--- src/rtl/decode_pkg.sv ---
// Decode package: opcode map, ALU control codes, the decoded-control record
// and the combinational opcode table shared by the decode stage.
package decode_pkg;

    // The opcode table is defined for 5-bit opcodes.
    localparam int OPC_BITS = 5;

    typedef logic [OPC_BITS-1:0] opcode_t;
    typedef logic [2:0]          alu_ctrl_t;

    localparam opcode_t OP_ADD  = 5'b00000;
    localparam opcode_t OP_SUB  = 5'b00010;
    localparam opcode_t OP_ADDI = 5'b00101;
    localparam opcode_t OP_BEQ  = 5'b10011;
    localparam opcode_t OP_BEQF = 5'b10101;
    localparam opcode_t OP_I2CW = 5'b11001;
    localparam opcode_t OP_NOP  = 5'b11111;

    localparam alu_ctrl_t ALU_NOP  = 3'b000;
    localparam alu_ctrl_t ALU_ADD  = 3'b001;
    localparam alu_ctrl_t ALU_SUB  = 3'b010;
    localparam alu_ctrl_t ALU_BEQ  = 3'b011;
    localparam alu_ctrl_t ALU_BEQF = 3'b100;

    // Everything the back end and the hazard logic need to know about one opcode.
    typedef struct packed {
        alu_ctrl_t alu_ctrl;
        logic      rd_wen;    // writes o_dest in the register file
        logic      i2c_ctrl;  // requests an I2C transfer
        logic      uses_src;  // reads the src register (RAW hazard source)
        logic      uses_imm;  // immediate field is forwarded
        logic      illegal;   // unknown opcode, executed as NOP
    } dec_ctrl_t;

    // Combinational opcode table.
    function automatic dec_ctrl_t decode_opcode(input opcode_t opc);
        dec_ctrl_t c;
        // NOTE: every field starts at zero so each path assigns the whole
        // record; a field left unassigned in combinational logic infers a latch.
        c          = '0;
        c.uses_imm = opc[0];
        case (opc)
            OP_ADD: begin
                c.alu_ctrl = ALU_ADD;
                c.rd_wen   = 1'b1;
                c.uses_src = 1'b1;
            end
            OP_SUB: begin
                c.alu_ctrl = ALU_SUB;
                c.rd_wen   = 1'b1;
                c.uses_src = 1'b1;
            end
            OP_ADDI: begin
                c.alu_ctrl = ALU_ADD;
                c.rd_wen   = 1'b1;
            end
            OP_BEQ: begin
                c.alu_ctrl = ALU_BEQ;
                c.uses_src = 1'b1;
            end
            OP_BEQF: begin
                c.alu_ctrl = ALU_BEQF;
            end
            OP_I2CW: begin
                c.i2c_ctrl = 1'b1;
            end
            OP_NOP: begin
                c.alu_ctrl = ALU_NOP;
            end
            default: begin
                c.illegal = 1'b1;
            end
        endcase
        return c;
    endfunction

    // Branches and I2C writes carry a target address in the immediate field.
    function automatic logic carries_addr(input dec_ctrl_t c);
        return (c.alu_ctrl == ALU_BEQ) || (c.alu_ctrl == ALU_BEQF) || c.i2c_ctrl;
    endfunction

endpackage

--- src/rtl/instr_decode_stage_if.sv ---
// Decode stage bus: fetch-side handshake, writeback/I2C side inputs and the
// decoded output bundle with its back-end handshake.
interface instr_decode_stage_if #(
    parameter int OPC_W  = 5,
    parameter int REG_W  = 4,
    parameter int IMM_W  = 8,
    parameter int ADDR_W = 8
);
    localparam int INSTR_W = OPC_W + 2 * REG_W + IMM_W;

    // Fetch side
    logic [INSTR_W-1:0] i_instr;
    logic               i_valid;
    logic               o_ready;
    logic               i_flush;

    // Writeback and I2C status
    logic               i_wb_valid;
    logic [REG_W-1:0]   i_wb_reg;
    logic               i_i2c_busy;

    // Back-end side
    logic               o_valid;
    logic               i_ready;
    logic [REG_W-1:0]   o_dest;
    logic [REG_W-1:0]   o_src;
    logic [IMM_W-1:0]   o_imm;
    logic [ADDR_W-1:0]  o_addr;
    logic [2:0]         o_alu_ctrl;
    logic               o_rd_wen;
    logic               o_i2c_ctrl;
    logic               o_illegal;

    // The decode stage itself.
    modport slave (
        input  i_instr, i_valid, i_flush, i_wb_valid, i_wb_reg, i_i2c_busy, i_ready,
        output o_ready, o_valid, o_dest, o_src, o_imm, o_addr, o_alu_ctrl,
               o_rd_wen, o_i2c_ctrl, o_illegal
    );

    // Whoever drives instructions and consumes decoded results.
    modport master (
        output i_instr, i_valid, i_flush, i_wb_valid, i_wb_reg, i_i2c_busy, i_ready,
        input  o_ready, o_valid, o_dest, o_src, o_imm, o_addr, o_alu_ctrl,
               o_rd_wen, o_i2c_ctrl, o_illegal
    );

endinterface

--- src/rtl/reg_scoreboard.sv ---
// Register scoreboard: one busy bit per register, set when a writer leaves the
// decode stage and cleared when its writeback completes. Two query ports
// report whether a register is busy or reserved by the writer currently held
// in the decode output register.
module reg_scoreboard #(
    parameter int REG_W = 4
) (
    input  logic             clk,
    input  logic             rst_n,
    input  logic             set_en,
    input  logic [REG_W-1:0] set_reg,
    input  logic             clr_en,
    input  logic [REG_W-1:0] clr_reg,
    input  logic             pend_en,
    input  logic [REG_W-1:0] pend_reg,
    input  logic [REG_W-1:0] query_src,
    input  logic [REG_W-1:0] query_dest,
    output logic             src_busy,
    output logic             dest_busy
);
    localparam int NREGS = 1 << REG_W;

    logic [NREGS-1:0] busy;

    // Busy-bit update: set has priority over a same-cycle clear of that register.
    always_ff @(posedge clk or negedge rst_n) begin
        // NOTE: this vector is reset, unlike a storage RAM: a stale busy bit
        // after reset would stall the pipeline forever.
        if (!rst_n) begin
            busy <= '0;
        end else begin
            for (int i = 0; i < NREGS; i++) begin
                // NOTE: non-blocking assignments keep every bit reading the
                // pre-edge state, so ordering inside this block cannot matter.
                if (set_en && (set_reg == REG_W'(i))) begin
                    busy[i] <= 1'b1;
                end else if (clr_en && (clr_reg == REG_W'(i))) begin
                    busy[i] <= 1'b0;
                end
            end
        end
    end

    // A writer still held in the output register has not set its bit yet,
    // but its destination is already in flight.
    assign src_busy  = busy[query_src]  || (pend_en && (pend_reg == query_src));
    assign dest_busy = busy[query_dest] || (pend_en && (pend_reg == query_dest));

endmodule

--- src/rtl/instr_decode_stage.sv ---
// Registered instruction decode stage for the OLED sequencer core.
// Splits an instruction into fields, decodes control, stalls on register
// hazards and I2C back-pressure, and holds one decoded entry for the back end.
module instr_decode_stage
    import decode_pkg::*;
#(
    parameter int OPC_W  = 5,
    parameter int REG_W  = 4,
    parameter int IMM_W  = 8,
    parameter int ADDR_W = 8
) (
    input  logic                  i_clk,
    input  logic                  i_rst_n,
    instr_decode_stage_if.slave   bus
);
    localparam int INSTR_W = OPC_W + 2 * REG_W + IMM_W;

    // ---------------------------------------------------------------
    // Field split and decode of the incoming instruction
    // ---------------------------------------------------------------
    logic [INSTR_W-1:0] instr;
    logic [OPC_W-1:0]   f_opc;
    logic [REG_W-1:0]   f_dest;
    logic [REG_W-1:0]   f_src;
    logic [IMM_W-1:0]   f_imm;
    dec_ctrl_t          dec;
    logic [IMM_W-1:0]   imm_d;
    logic [ADDR_W-1:0]  addr_d;

    assign instr                       = bus.i_instr;
    assign {f_opc, f_dest, f_src, f_imm} = instr;
    assign dec                         = decode_opcode(OPC_BITS'(f_opc));
    assign imm_d                       = dec.uses_imm ? f_imm : '0;
    assign addr_d                      = carries_addr(dec) ? f_imm[ADDR_W-1:0] : '0;

    // ---------------------------------------------------------------
    // Output register state
    // ---------------------------------------------------------------
    logic              valid_q;
    logic [REG_W-1:0]  dest_q;
    logic [REG_W-1:0]  src_q;
    logic [IMM_W-1:0]  imm_q;
    logic [ADDR_W-1:0] addr_q;
    alu_ctrl_t         alu_q;
    logic              wen_q;
    logic              i2c_q;
    logic              ill_q;

    // ---------------------------------------------------------------
    // Hazard detection and handshake
    // ---------------------------------------------------------------
    logic src_busy;
    logic dest_busy;
    logic i2c_block;
    logic stall;
    logic ready;
    logic accept;
    logic handoff;

    // Only one I2C transfer may be outstanding: block while the controller
    // is busy or while an I2CW is still waiting at the output.
    assign i2c_block = bus.i_i2c_busy || (valid_q && i2c_q);

    // Illegal opcodes decode with all control zero, so they never stall.
    assign stall = bus.i_valid &&
                   ((dec.uses_src && src_busy)  ||
                    (dec.rd_wen   && dest_busy) ||
                    (dec.i2c_ctrl && i2c_block));

    // Reset level gates ready directly so nothing is accepted while held in reset.
    assign ready   = i_rst_n && (!valid_q || bus.i_ready) && !stall && !bus.i_flush;
    assign accept  = bus.i_valid && ready;
    assign handoff = valid_q && bus.i_ready;

    reg_scoreboard #(
        .REG_W (REG_W)
    ) u_scoreboard (
        .clk        (i_clk),
        .rst_n      (i_rst_n),
        .set_en     (handoff && wen_q),
        .set_reg    (dest_q),
        .clr_en     (bus.i_wb_valid),
        .clr_reg    (bus.i_wb_reg),
        .pend_en    (valid_q && wen_q),
        .pend_reg   (dest_q),
        .query_src  (f_src),
        .query_dest (f_dest),
        .src_busy   (src_busy),
        .dest_busy  (dest_busy)
    );

    // Output register: load on accept, empty on handoff or flush, hold otherwise.
    // A flush that coincides with a handoff still lets the handoff complete;
    // the scoreboard set above depends only on handoff.
    always_ff @(posedge i_clk or negedge i_rst_n) begin
        if (!i_rst_n) begin
            valid_q <= 1'b0;
            dest_q  <= '0;
            src_q   <= '0;
            imm_q   <= '0;
            addr_q  <= '0;
            alu_q   <= ALU_NOP;
            wen_q   <= 1'b0;
            i2c_q   <= 1'b0;
            ill_q   <= 1'b0;
        end else if (accept) begin
            valid_q <= 1'b1;
            dest_q  <= f_dest;
            src_q   <= f_src;
            imm_q   <= imm_d;
            addr_q  <= addr_d;
            alu_q   <= dec.alu_ctrl;
            wen_q   <= dec.rd_wen;
            i2c_q   <= dec.i2c_ctrl;
            ill_q   <= dec.illegal;
        end else if (handoff || bus.i_flush) begin
            valid_q <= 1'b0;
            dest_q  <= '0;
            src_q   <= '0;
            imm_q   <= '0;
            addr_q  <= '0;
            alu_q   <= ALU_NOP;
            wen_q   <= 1'b0;
            i2c_q   <= 1'b0;
            ill_q   <= 1'b0;
        end
    end

    // ---------------------------------------------------------------
    // Outputs
    // ---------------------------------------------------------------
    assign bus.o_ready    = ready;
    assign bus.o_valid    = valid_q;
    assign bus.o_dest     = dest_q;
    assign bus.o_src      = src_q;
    assign bus.o_imm      = imm_q;
    assign bus.o_addr     = addr_q;
    assign bus.o_alu_ctrl = alu_q;
    assign bus.o_rd_wen   = wen_q;
    assign bus.o_i2c_ctrl = i2c_q;
    assign bus.o_illegal  = ill_q;

endmodule

--- src/flat_wrapper.sv ---
// flat-port wrapper written by rule: the top's interface ports become plain ports
module instr_decode_stage_flat import decode_pkg::*;
#(
    parameter int OPC_W  = 5,
    parameter int REG_W  = 4,
    parameter int IMM_W  = 8,
    parameter int ADDR_W = 8
)
  (i_clk, i_rst_n, bus_i_instr, bus_i_valid, bus_i_flush, bus_i_wb_valid, bus_i_wb_reg, bus_i_i2c_busy, bus_i_ready, bus_o_ready, bus_o_valid, bus_o_dest, bus_o_src, bus_o_imm, bus_o_addr, bus_o_alu_ctrl, bus_o_rd_wen, bus_o_i2c_ctrl, bus_o_illegal);
  instr_decode_stage_if #(.OPC_W(OPC_W), .REG_W(REG_W), .IMM_W(IMM_W), .ADDR_W(ADDR_W)) bus_i ();
  input  logic i_clk;
  input  logic i_rst_n;
  input wire logic [$bits(bus_i.i_instr)-1:0] bus_i_instr;
  input wire logic [$bits(bus_i.i_valid)-1:0] bus_i_valid;
  input wire logic [$bits(bus_i.i_flush)-1:0] bus_i_flush;
  input wire logic [$bits(bus_i.i_wb_valid)-1:0] bus_i_wb_valid;
  input wire logic [$bits(bus_i.i_wb_reg)-1:0] bus_i_wb_reg;
  input wire logic [$bits(bus_i.i_i2c_busy)-1:0] bus_i_i2c_busy;
  input wire logic [$bits(bus_i.i_ready)-1:0] bus_i_ready;
  output wire logic [$bits(bus_i.o_ready)-1:0] bus_o_ready;
  output wire logic [$bits(bus_i.o_valid)-1:0] bus_o_valid;
  output wire logic [$bits(bus_i.o_dest)-1:0] bus_o_dest;
  output wire logic [$bits(bus_i.o_src)-1:0] bus_o_src;
  output wire logic [$bits(bus_i.o_imm)-1:0] bus_o_imm;
  output wire logic [$bits(bus_i.o_addr)-1:0] bus_o_addr;
  output wire logic [$bits(bus_i.o_alu_ctrl)-1:0] bus_o_alu_ctrl;
  output wire logic [$bits(bus_i.o_rd_wen)-1:0] bus_o_rd_wen;
  output wire logic [$bits(bus_i.o_i2c_ctrl)-1:0] bus_o_i2c_ctrl;
  output wire logic [$bits(bus_i.o_illegal)-1:0] bus_o_illegal;
  assign bus_i.i_instr = bus_i_instr;
  assign bus_i.i_valid = bus_i_valid;
  assign bus_i.i_flush = bus_i_flush;
  assign bus_i.i_wb_valid = bus_i_wb_valid;
  assign bus_i.i_wb_reg = bus_i_wb_reg;
  assign bus_i.i_i2c_busy = bus_i_i2c_busy;
  assign bus_i.i_ready = bus_i_ready;
  assign bus_o_ready = bus_i.o_ready;
  assign bus_o_valid = bus_i.o_valid;
  assign bus_o_dest = bus_i.o_dest;
  assign bus_o_src = bus_i.o_src;
  assign bus_o_imm = bus_i.o_imm;
  assign bus_o_addr = bus_i.o_addr;
  assign bus_o_alu_ctrl = bus_i.o_alu_ctrl;
  assign bus_o_rd_wen = bus_i.o_rd_wen;
  assign bus_o_i2c_ctrl = bus_i.o_i2c_ctrl;
  assign bus_o_illegal = bus_i.o_illegal;
  instr_decode_stage #(.OPC_W(OPC_W), .REG_W(REG_W), .IMM_W(IMM_W), .ADDR_W(ADDR_W)) u_core (.i_clk(i_clk), .i_rst_n(i_rst_n), .bus(bus_i));
endmodule
--- config.mk ---
export PLATFORM = ihp-sg13g2
export DESIGN_NAME = instr_decode_stage_flat
export DESIGN_NICKNAME = d
export VERILOG_FILES = /design/src/rtl/decode_pkg.sv /design/src/rtl/instr_decode_stage_if.sv /design/src/rtl/reg_scoreboard.sv /design/src/rtl/instr_decode_stage.sv /design/src/flat_wrapper.sv
export SDC_FILE = /design/constraint.sdc
export NUM_CORES = 1
export LEC_CHECK = 0
export BUFFER_PORTS_ARGS = -buffer_cell sg13g2_buf_2
export CORE_MARGIN = 18
export CORE_UTILIZATION = 40
export DETAILED_ROUTE_END_ITERATION = 10
export GPL_ROUTABILITY_DRIVEN = 0
export MAX_ROUTING_LAYER = Metal4
export RECOVER_POWER = 100
export SETUP_SLACK_MARGIN = 0.2
export SLEW_MARGIN = 5
export SYNTH_ARGS = -nofsm -noshare
export SYNTH_HDL_FRONTEND = slang
export SYNTH_SLANG_ARGS = --single-unit
--- constraint.sdc ---
create_clock -name i_clk -period 1.4 [get_ports i_clk]
set_input_delay 0.28 -clock i_clk [delete_from_list [all_inputs] [get_ports i_clk]]
set_output_delay 0.28 -clock i_clk [all_outputs]
set_load 0.01 [all_outputs]
==> results list, run 1 <==
- Top fanout value on the critical path: 2
- Overflow left after global routing: 0
- In this run, post-CTS hold repair placed 0 buffers.
- Final core utilization: 49.5%
- After synthesis the netlist holds a flip-flop and latch count of 47.
- In the finished design, the share of the clock period the worst path needs comes to 107%.
* Total I/O pin count: 64
* Post-route setup TNS: -0.103 ns
* Headroom to the max-slew limit: ~86%
- The initial antenna violation count is 0.
* Maximum clock frequency: 0.665 GHz
* Total routed wirelength: around 11,000 um
- Floorplan Core Area: 12,500 sq um
- Largest net degree at the start of global routing: 9
- The initial utilization of the core area, before any placement, comes to 41.8%.
* Proportion of layout cells with a drive suffix above 1: 20.1%
* Detailed Place HPWL: about 8600 um
- Area growth from synthesis to layout: 18.5%
* Average cell area after synthesis: roughly 18 sq um
- Clock tree synthesis inserted a total of 9 buffers.
- Aggregate global-route resource usage: under 10%
- Synth cell types: 33
* Worst voltage drop across the vdd grid: 0.00651 V
- Setup repair after global routing missed its margin: yes
- The tree is rooted in a sg13g2_buf_4.
- The worst setup path is captured at an output pin.
- Final Hold Fails: 0
* Category of the worst setup path launch point: flop
* Well Taps: 0
* Failing checks: negative setup slack
- TritonCTS built the clock tree.
- Net count of the mapped netlist: 317
- No sink is reached through more buffers than the 2 on the longest clock path.
* Number of global-route vias before repair: 2,554
- Leak Pwr: between 400 and 500 nW
* Least-Margin Pin Slew: 0.350 ns
- The tool flagged a number of max-cap violations equal to 0.
- In the routed layout, each cell is associated on average with a via count of 5.80.
- After detailed routing, the number of remaining DRC violations is 0.
* Routed length per instance: approximately 26 um
* Final setup viols: 1
* 1st-pass router iterations: 4
* Global-route wire length before repair: 16,400 um
- The max-fanout violation count is 0.
* Number of sinks driven by the clock tree: between 40 and 50
* Floorplan die width: 150 um
- Input and output buffers added on the ports amount to 63.
* Post-detailed-route count of antenna-violating nets: 0
- The number of antenna diodes in the final layout is 0.
- Data arrives at the worst endpoint at 1.22 ns.
* Die outline area: 22,500 sq um
- Class of the most critical hold timing path: input pin to flop
- Category of the critical setup timing path: flop to output pin
- Sequential area share after synthesis: 44.2%
- After floorplanning, the core was divided into 29 placement rows.
* Clock skew after layout: 0.00813 ns
- The count of pins over their slew limit is 0.
- 1st-iter DRT viols: 134
- Least setup slack across all paths after layout: -0.103 ns
* Power per standard cell area: 436 nW/um^2
- Number of filler cells placed in the layout: 758
- Nets: 440
- Synthesis produced a netlist whose cell count is 285.
- Total standard cell area after synthesis: 5210 sq um
* H-tree Lvls: 3
- Endpoint required time on the critical path: 1.12 ns
* Routed via count: 2,362
* Clock-pin slew reported for the worst setup and hold paths after clock tree synthesis: about 0.05 ns
- Min cycle time layout: 1.50 ns
- The clock reaches the later pin of the worst-skew pair after between 0.2 and 0.25 ns.
- The die is 150 um tall.
* Yosys Warn Count: 1
- Status: finished with violations
- Setup Slack @ Placement: -0.169 ns
==> routing by layer <==
metal	global-route usage (%)	routed length, um	vias to the layer above	share of wire, %
Metal1	-	-	1278	-
Metal2	16.1	5680	1043	54
Metal3	10.4	4650	41	44
Metal4	0.185	270	0	2.5
Metal5	-	0	-	0
==> cells in the final DEF, fill, tap and decap left out <==
cell and count:
sg13g2_buf_1 80, sg13g2_and2_1 46, sg13g2_o21ai_1 40, sg13g2_buf_2 39
sg13g2_mux2_1 34, sg13g2_dfrbpq_1 31, sg13g2_dfrbpq_2 16, sg13g2_nand2b_1 11
sg13g2_buf_4 11, sg13g2_nand2_1 10, sg13g2_inv_1 10, sg13g2_nand3_1 10
sg13g2_nor2_1 7, sg13g2_xnor2_1 6, sg13g2_or2_1 5, sg13g2_xor2_1 5
sg13g2_mux4_1 4, sg13g2_nand3b_1 4, sg13g2_a21oi_1 4, sg13g2_buf_8 4
sg13g2_nor4_1 3, sg13g2_nor3_1 3, sg13g2_a22oi_1 3, sg13g2_nor3_2 2
sg13g2_nor2b_1 2, sg13g2_a21o_1 2, sg13g2_nand4_1 2, sg13g2_or3_2 2
sg13g2_buf_16 2, sg13g2_and3_1 1, sg13g2_and4_2 1, sg13g2_and4_1 1
sg13g2_nor4_2 1, sg13g2_nor2_2 1, sg13g2_a221oi_1 1, sg13g2_a21oi_2 1
sg13g2_or2_2 1, sg13g2_mux2_2 1
==> layout make-up <==
class | instances | area [sq um] | share of cell area [%]
Inverter | 9 | 49.0 | 0.793
Clock buffer | 9 | 131 | 2.12
Clock inverter | 1 | 5.44 | 0.0881
Sequential cell | 47 | 2330 | 37.7
Multi-Input combinational cell | 214 | 2510 | 40.7
Timing Repair Buffer | 127 | 1150 | 18.6
==> where the power goes <==
group / internal [mW] / total, mW / switching [mW]
sequential: 1.85 / 1.86 / 0.0115
clock: 0.238 / 0.519 / 0.281
combinational: 0.159 / 0.313 / 0.154
==> synth_stat cells <==
cell type | n | area (sq um)
sg13g2_nor3_2 | 1 | 16.3
sg13g2_a22oi_1 | 3 | 32.5
sg13g2_buf_4 | 3 | 43.5
sg13g2_nand3b_1 | 4 | 50.8
sg13g2_a21o_1 | 2 | 25.4
sg13g2_nand2b_1 | 11 | 99.8
sg13g2_nor2_1 | 8 | 58.1
sg13g2_or2_1 | 5 | 45.4
sg13g2_and3_1 | 1 | 12.7
sg13g2_buf_2 | 1 | 9.07
sg13g2_nand2_1 | 10 | 72.6
sg13g2_or3_2 | 2 | 29.0
sg13g2_xor2_1 | 5 | 72.6
sg13g2_xnor2_1 | 6 | 87.1
sg13g2_a221oi_1 | 1 | 14.5
sg13g2_inv_1 | 9 | 49.0
sg13g2_dfrbpq_1 | 47 | 2300
sg13g2_nor4_1 | 4 | 43.5
sg13g2_mux4_1 | 4 | 152
sg13g2_nor2b_1 | 2 | 18.1
sg13g2_nand3_1 | 10 | 90.7
sg13g2_and2_1 | 46 | 417
sg13g2_or2_2 | 1 | 10.9
sg13g2_mux2_1 | 34 | 617
sg13g2_a21oi_1 | 5 | 45.4
sg13g2_buf_16 | 3 | 136
sg13g2_and4_1 | 1 | 14.5
sg13g2_nand4_1 | 2 | 21.8
sg13g2_o21ai_1 | 40 | 363
sg13g2_mux2_2 | 1 | 20.0
sg13g2_and4_2 | 1 | 16.3
sg13g2_nor3_1 | 4 | 36.3
sg13g2_buf_8 | 8 | 189
==> state kept, by name (all words and copies together) (netlist names) <==
| register | flops |
|---|---|
| u_core.bus.o_rd_wen | 1 |
| u_core.bus.o_illegal | 1 |
| u_core.bus.o_imm | 8 |
| u_core.bus.o_alu_ctrl | 3 |
| u_core.bus.o_src | 4 |
| u_core.bus.o_valid | 1 |
| u_core.bus.o_i2c_ctrl | 1 |
| u_core.bus.o_dest | 4 |
| u_core.u_scoreboard.busy | 16 |
| u_core.bus.o_addr | 8 |
==> logic make-up after synthesis <==
family | count (synthesis) | share of synthesized area (%)
and+or+nand+nor | 113 | 20.2
AOI/OAI and AO/OA | 51 | 9.22
DFF | 47 | 44.2
muxes | 39 | 15.1
buffers and inverters | 24 | 8.18
xor gates and xnor gates | 11 | 3.06
==> worst max-delay path, stage by stage (launching register included) <==
cell,delay (ns)
sg13g2_dfrbpq_2,0.19
sg13g2_mux4_1,0.20
sg13g2_nor2_2,0.05
sg13g2_nor4_1,0.05
sg13g2_a221oi_1,0.11
sg13g2_buf_1,0.11
sg13g2_nand3_1,0.10
sg13g2_a21oi_2,0.08
sg13g2_buf_2,0.10
==> per-stage QoR <==
stage / hold slack (ns) / power (mW) / area (sq um) / instances
after floorplan: 0.278 / 2.08 / 5240 / 285
after global placement: 0.297 / 2.18 / 5900 / 388
after detailed placement: 0.305 / 2.19 / 5900 / 388
after CTS: 0.208 / 2.72 / 6240 / 407
after global routing: 0.204 / 2.79 / 6180 / 407
final: 0.211 / 2.69 / 6180 / 407
==> timing repair <==
| action | in CTS | in global routing |
|---|---|---|
| gates cloned | 0 | 0 |
| setup endpoints to repair | 31 | 32 |
| setup buffers | 9 | 0 |
| gates resized for setup | 27 | 0 |
| pin swaps | 9 | 3 |
==> path summary, 6_finish.rpt <==
| check | slack, ns | cells after the start | endpoint | startpoint |
|---|---|---|---|---|
| max | -0.10 | 8 | bus_o_ready | u_core.u_scoreboard.busy[7] |
| min | 0.21 | 2 | u_core.bus.o_valid | bus_i_flush |
| max reg2reg | 0.02 | 9 | u_core.bus.o_src[2] | u_core.u_scoreboard.busy[7] |
| min reg2reg | 0.31 | 2 | u_core.u_scoreboard.busy[15] | u_core.u_scoreboard.busy[15] |
| max in group asynchronous | 0.54 | 4 | u_core.u_scoreboard.busy[15] | i_rst_n |
| min in group asynchronous | 0.32 | 2 | u_core.u_scoreboard.busy[6] | i_rst_n |
No activity file was read; power rests on OpenSTA's default activity.
==> inputs of run 2 (changes only) <==
- CORE_UTILIZATION: 40 -> 50
- CTS_BUF_LIST: unset -> sg13g2_buf_8
- PLACE_DENSITY: unset -> 0.77
==> results list, run 2 (synthesis gave the netlist of run 1 again) <==
- In this run the power density over the cells is 476 nW/um^2.
- Area growth from synthesis to layout: 20.9%
- Number of sinks driven by the clock tree: between 40 and 50
- Failing checks: negative setup slack
* Maximum clock frequency: 0.695 GHz
- Pins over their fanout limit: 0
* Number of max-slew violations in the final report: 0
- Worst reg2reg path startpoint: u_core.u_scoreboard.busy[11]
- ANT cells: 0
- The kind of cell with the highest combined delay along the critical path is compound AO/OA/AOI/OAI gates.
- Ranked by flip-flop count, first place goes to u_core.u_scoreboard.busy.
- The startpoint identified for the worst hold timing path is bus_i_flush.
* Largest net degree at the start of global routing: 9
- Most repeated library cell on the critical path: sg13g2_buf_2
- Commonest non-fill, non-tap cell in the layout: sg13g2_buf_1
- Summed over all layers, the routed wires come to 11,000 um.
- The highest layer touched by signal routing is Metal4.
- Together, buffers and inverters on the worst path number 2.
* Number of global-route vias before repair: 2,592
* Final Hold Fails: 0
* 1st-iter DRT viols: between 150 and 200
- Largest register FFs: 16
- Setup repair after global routing could not meet its margin everywhere.
* Category of the critical setup timing path: flop to output pin
- For the final database, setup skew stands at approximately 0.0025 ns.
* Global-route wire length before repair: 17,500 um
- In the routed layout, each cell is associated on average with a via count of ~6.
* Total I/O pin count: 64
- After clock tree synthesis, the clock-pin slew on the worst setup and hold paths is ~0.03 ns.
* Number of hold-repair buffers added at the cts stage: 0
- In this run switching power makes up between 10% and 20% of total power.
- Metal3 wire length: roughly 4600 um
- Most frequent cells in the layout: 72 x sg13g2_buf_1, 46 x sg13g2_and2_1, 40 x sg13g2_o21ai_1, 40 x sg13g2_dfrbpq_1, 39 x sg13g2_buf_2
- Once detail routing completed, the nets flagged for antenna violations numbered 0.
- Nets: 437
- Along the worst path, the maximum fanout reaches 2.
- Post-detailed-route DRC marker count: 0
- After global routing the overflow that remains totals 0.
- CP endpoint kind: output pin
- In the final routing, the length of wire on Metal2 measures just under 6000 um.
- For this design the total switching power over the nets is 505 uW.
* Die outline area: between 15,000 and 20,000 sq um
- Of the total power, registers draw roughly 62%.
- Internal cell power: about 2.5 mW
* R2r worst-path depth: 9
* Number of filler cells placed in the layout: 528
- Counting instances, the worst hold path has a depth of 2.
* Worst reg-to-reg setup slack: -0.01 ns
- The clock tree synthesis step divided the H-tree into 3 levels.
- Skew-Pair Late Insertion Delay: 0.17 ns
* Detailed Place HPWL: 8630 um
- Status: finished with violations
* Chip Height: 138 um
* Well Taps: 0
- The tightest min-delay check is of the input pin to flop type.
* Clock tree from TritonCTS: built
- After detailed routing, the average wire length per cell comes to 27.3 um.
- Once the floorplan was initialized, standard cells occupied between 50% and 60% of the core.
- The worst hold path terminates at u_core.bus.o_valid.
- CTS placed an instance of sg13g2_buf_8 at the clock tree root.
- Worst hold slack: 0.273 ns
- Detailed routing inserted a total of ~2.5k vias.
- Cells with a size suffix above 1 make up 20.0% of the layout.
- The floorplan has 26 rows.
* Aggregate global-route resource usage: 11.4%
- Across the run, the number of max-cap violations was 0.
* Setup Slack @ Placement: -0.169 ns
- Critical path data arrival time: 1.16 ns
- Cell-by-cell listing of the critical path: buf_2 -> mux2_1 -> o21ai_1 -> nor4_1 -> a221oi_1 -> nand3_1 -> a21oi_2 -> buf_2
- At the pin with the least slew margin, the transition time is ~0.29 ns.
* Share of the clock period used by the worst path after layout: 103%
- Final setup viols: 13
- Routed wl Metal4: around 520 um
- Count of buffers inserted at the top-level ports: 63
* Floorplan Core Area: roughly 10,000 sq um
* Initial antenna violation count: 0
- In this run, CTS created clock tree buffers numbering 9.
* Clock buffer depth: 2
* Worst voltage drop across the vdd grid: 0.0106 V
- Worst path max stage delay: between 0.15 and 0.2 ns
* Category of the worst setup path launch point: flop
- Critical R2R Capture: u_core.bus.o_imm[6]
- Headroom to the max-slew limit came out at 88.6%.
* Endpoint required time on the critical path: 1.12 ns
* Min cycle time layout: 1.44 ns
- 1st-pass router iterations: 4
- Least setup slack across all paths after layout: -0.0387 ns
* Clock network fraction of design power: 27.0%
- Floorplan die width: 138 um
* Slowest cell on the critical path: sg13g2_dfrbpq_2
* Leak Pwr: 269 nW
- Power share of the combinational group: 10.7%
-- run 2: cell types whose count changed in the layout (fill, tap and decap cells not counted), moves of 7 or more --
cell / before / now
sg13g2_buf_1: 80 / 72
sg13g2_buf_4: 11 / 4
sg13g2_buf_8: 4 / 16
sg13g2_dfrbpq_1: 31 / 40
sg13g2_dfrbpq_2: 16 / 7
-- run 2: worst reg2reg max path, stage delays in order, from the launching register on --
cell and delay (ns):
sg13g2_dfrbpq_2 0.19, sg13g2_mux4_1 0.20, sg13g2_mux2_1 0.12, sg13g2_and4_1 0.09, sg13g2_nor3_2 0.08, sg13g2_buf_1 0.09, sg13g2_nand4_1 0.14, sg13g2_buf_4 0.15
sg13g2_buf_1 0.08, sg13g2_mux2_2 0.14
-- run 2: power by group through the flow --
| stage | Combinational, mW | Sequential, mW | Clock [mW] |
|---|---|---|---|
| floorplan | 0.190 | 1.89 | 0 |
| global placement | 0.291 | 1.88 | 0 |
| detailed placement | 0.299 | 1.88 | 0 |
| CTS | 0.322 | 1.87 | 0.825 |
| global route | 0.350 | 1.87 | 0.882 |
| finish | 0.320 | 1.87 | 0.810 |
-- run 2: how the worst max path moves through the flow --
stage / start / endpoint / slack [ns] / cells past startpoint
4_1_cts: u_core.u_scoreboard.busy[15] / bus_o_ready / -0.04 / 7
3_5_place_dp: bus_i_instr[10] / u_core.bus.o_addr[4] / -0.17 / 9
2_1_floorplan: bus_i_instr[10] / u_core.bus.o_dest[0] / 0.02 / 9
3_3_place_gp: bus_i_instr[14] / bus_o_ready / -0.13 / 10
5_1_grt: u_core.u_scoreboard.busy[11] / bus_o_ready / -0.14 / 7
6_report: u_core.u_scoreboard.busy[15] / bus_o_ready / -0.04 / 8
-- run 2: routing by layer --
metal   GRT usage [%]  vias to the layer above
Metal2           21.3                     1118
Metal1              -                     1273
Metal4          0.390                        0
Metal5              -                        -
Metal3           12.1                       77
-- run 2: cell type report --
cell class	count	area (sq um)	area share (%)
Inverter	9	49.0	0.777
Multi-Input combinational cell	214	2530	40.1
Clock buffer	9	212	3.37
Sequential cell	47	2320	36.7
Timing Repair Buffer	124	1190	18.9
Clock inverter	1	5.44	0.0864
-- run 2: repair_timing --
action,4_1_cts,5_1_grt
endpoints found under the setup margin,32,32
setup buffers,11,1
pin swaps,8,5
resized for setup,28,5
-- run 2: metrics by stage --
step | utilization, % | setup TNS (ns) | power [mW] | instances | area [sq um]
2_1_floorplan | - | 0 | 2.08 | 285 | 5240
3_3_place_gp | 58.4 | -3.69 | 2.17 | 382 | 5840
3_5_place_dp | 58.4 | -5.00 | 2.18 | 382 | 5840
4_1_cts | 63.1 | -0.0356 | 3.01 | 403 | 6310
5_1_grt | 63.0 | -3.08 | 3.10 | 404 | 6300
6_report | 63.0 | -0.0815 | 3.00 | 404 | 6300
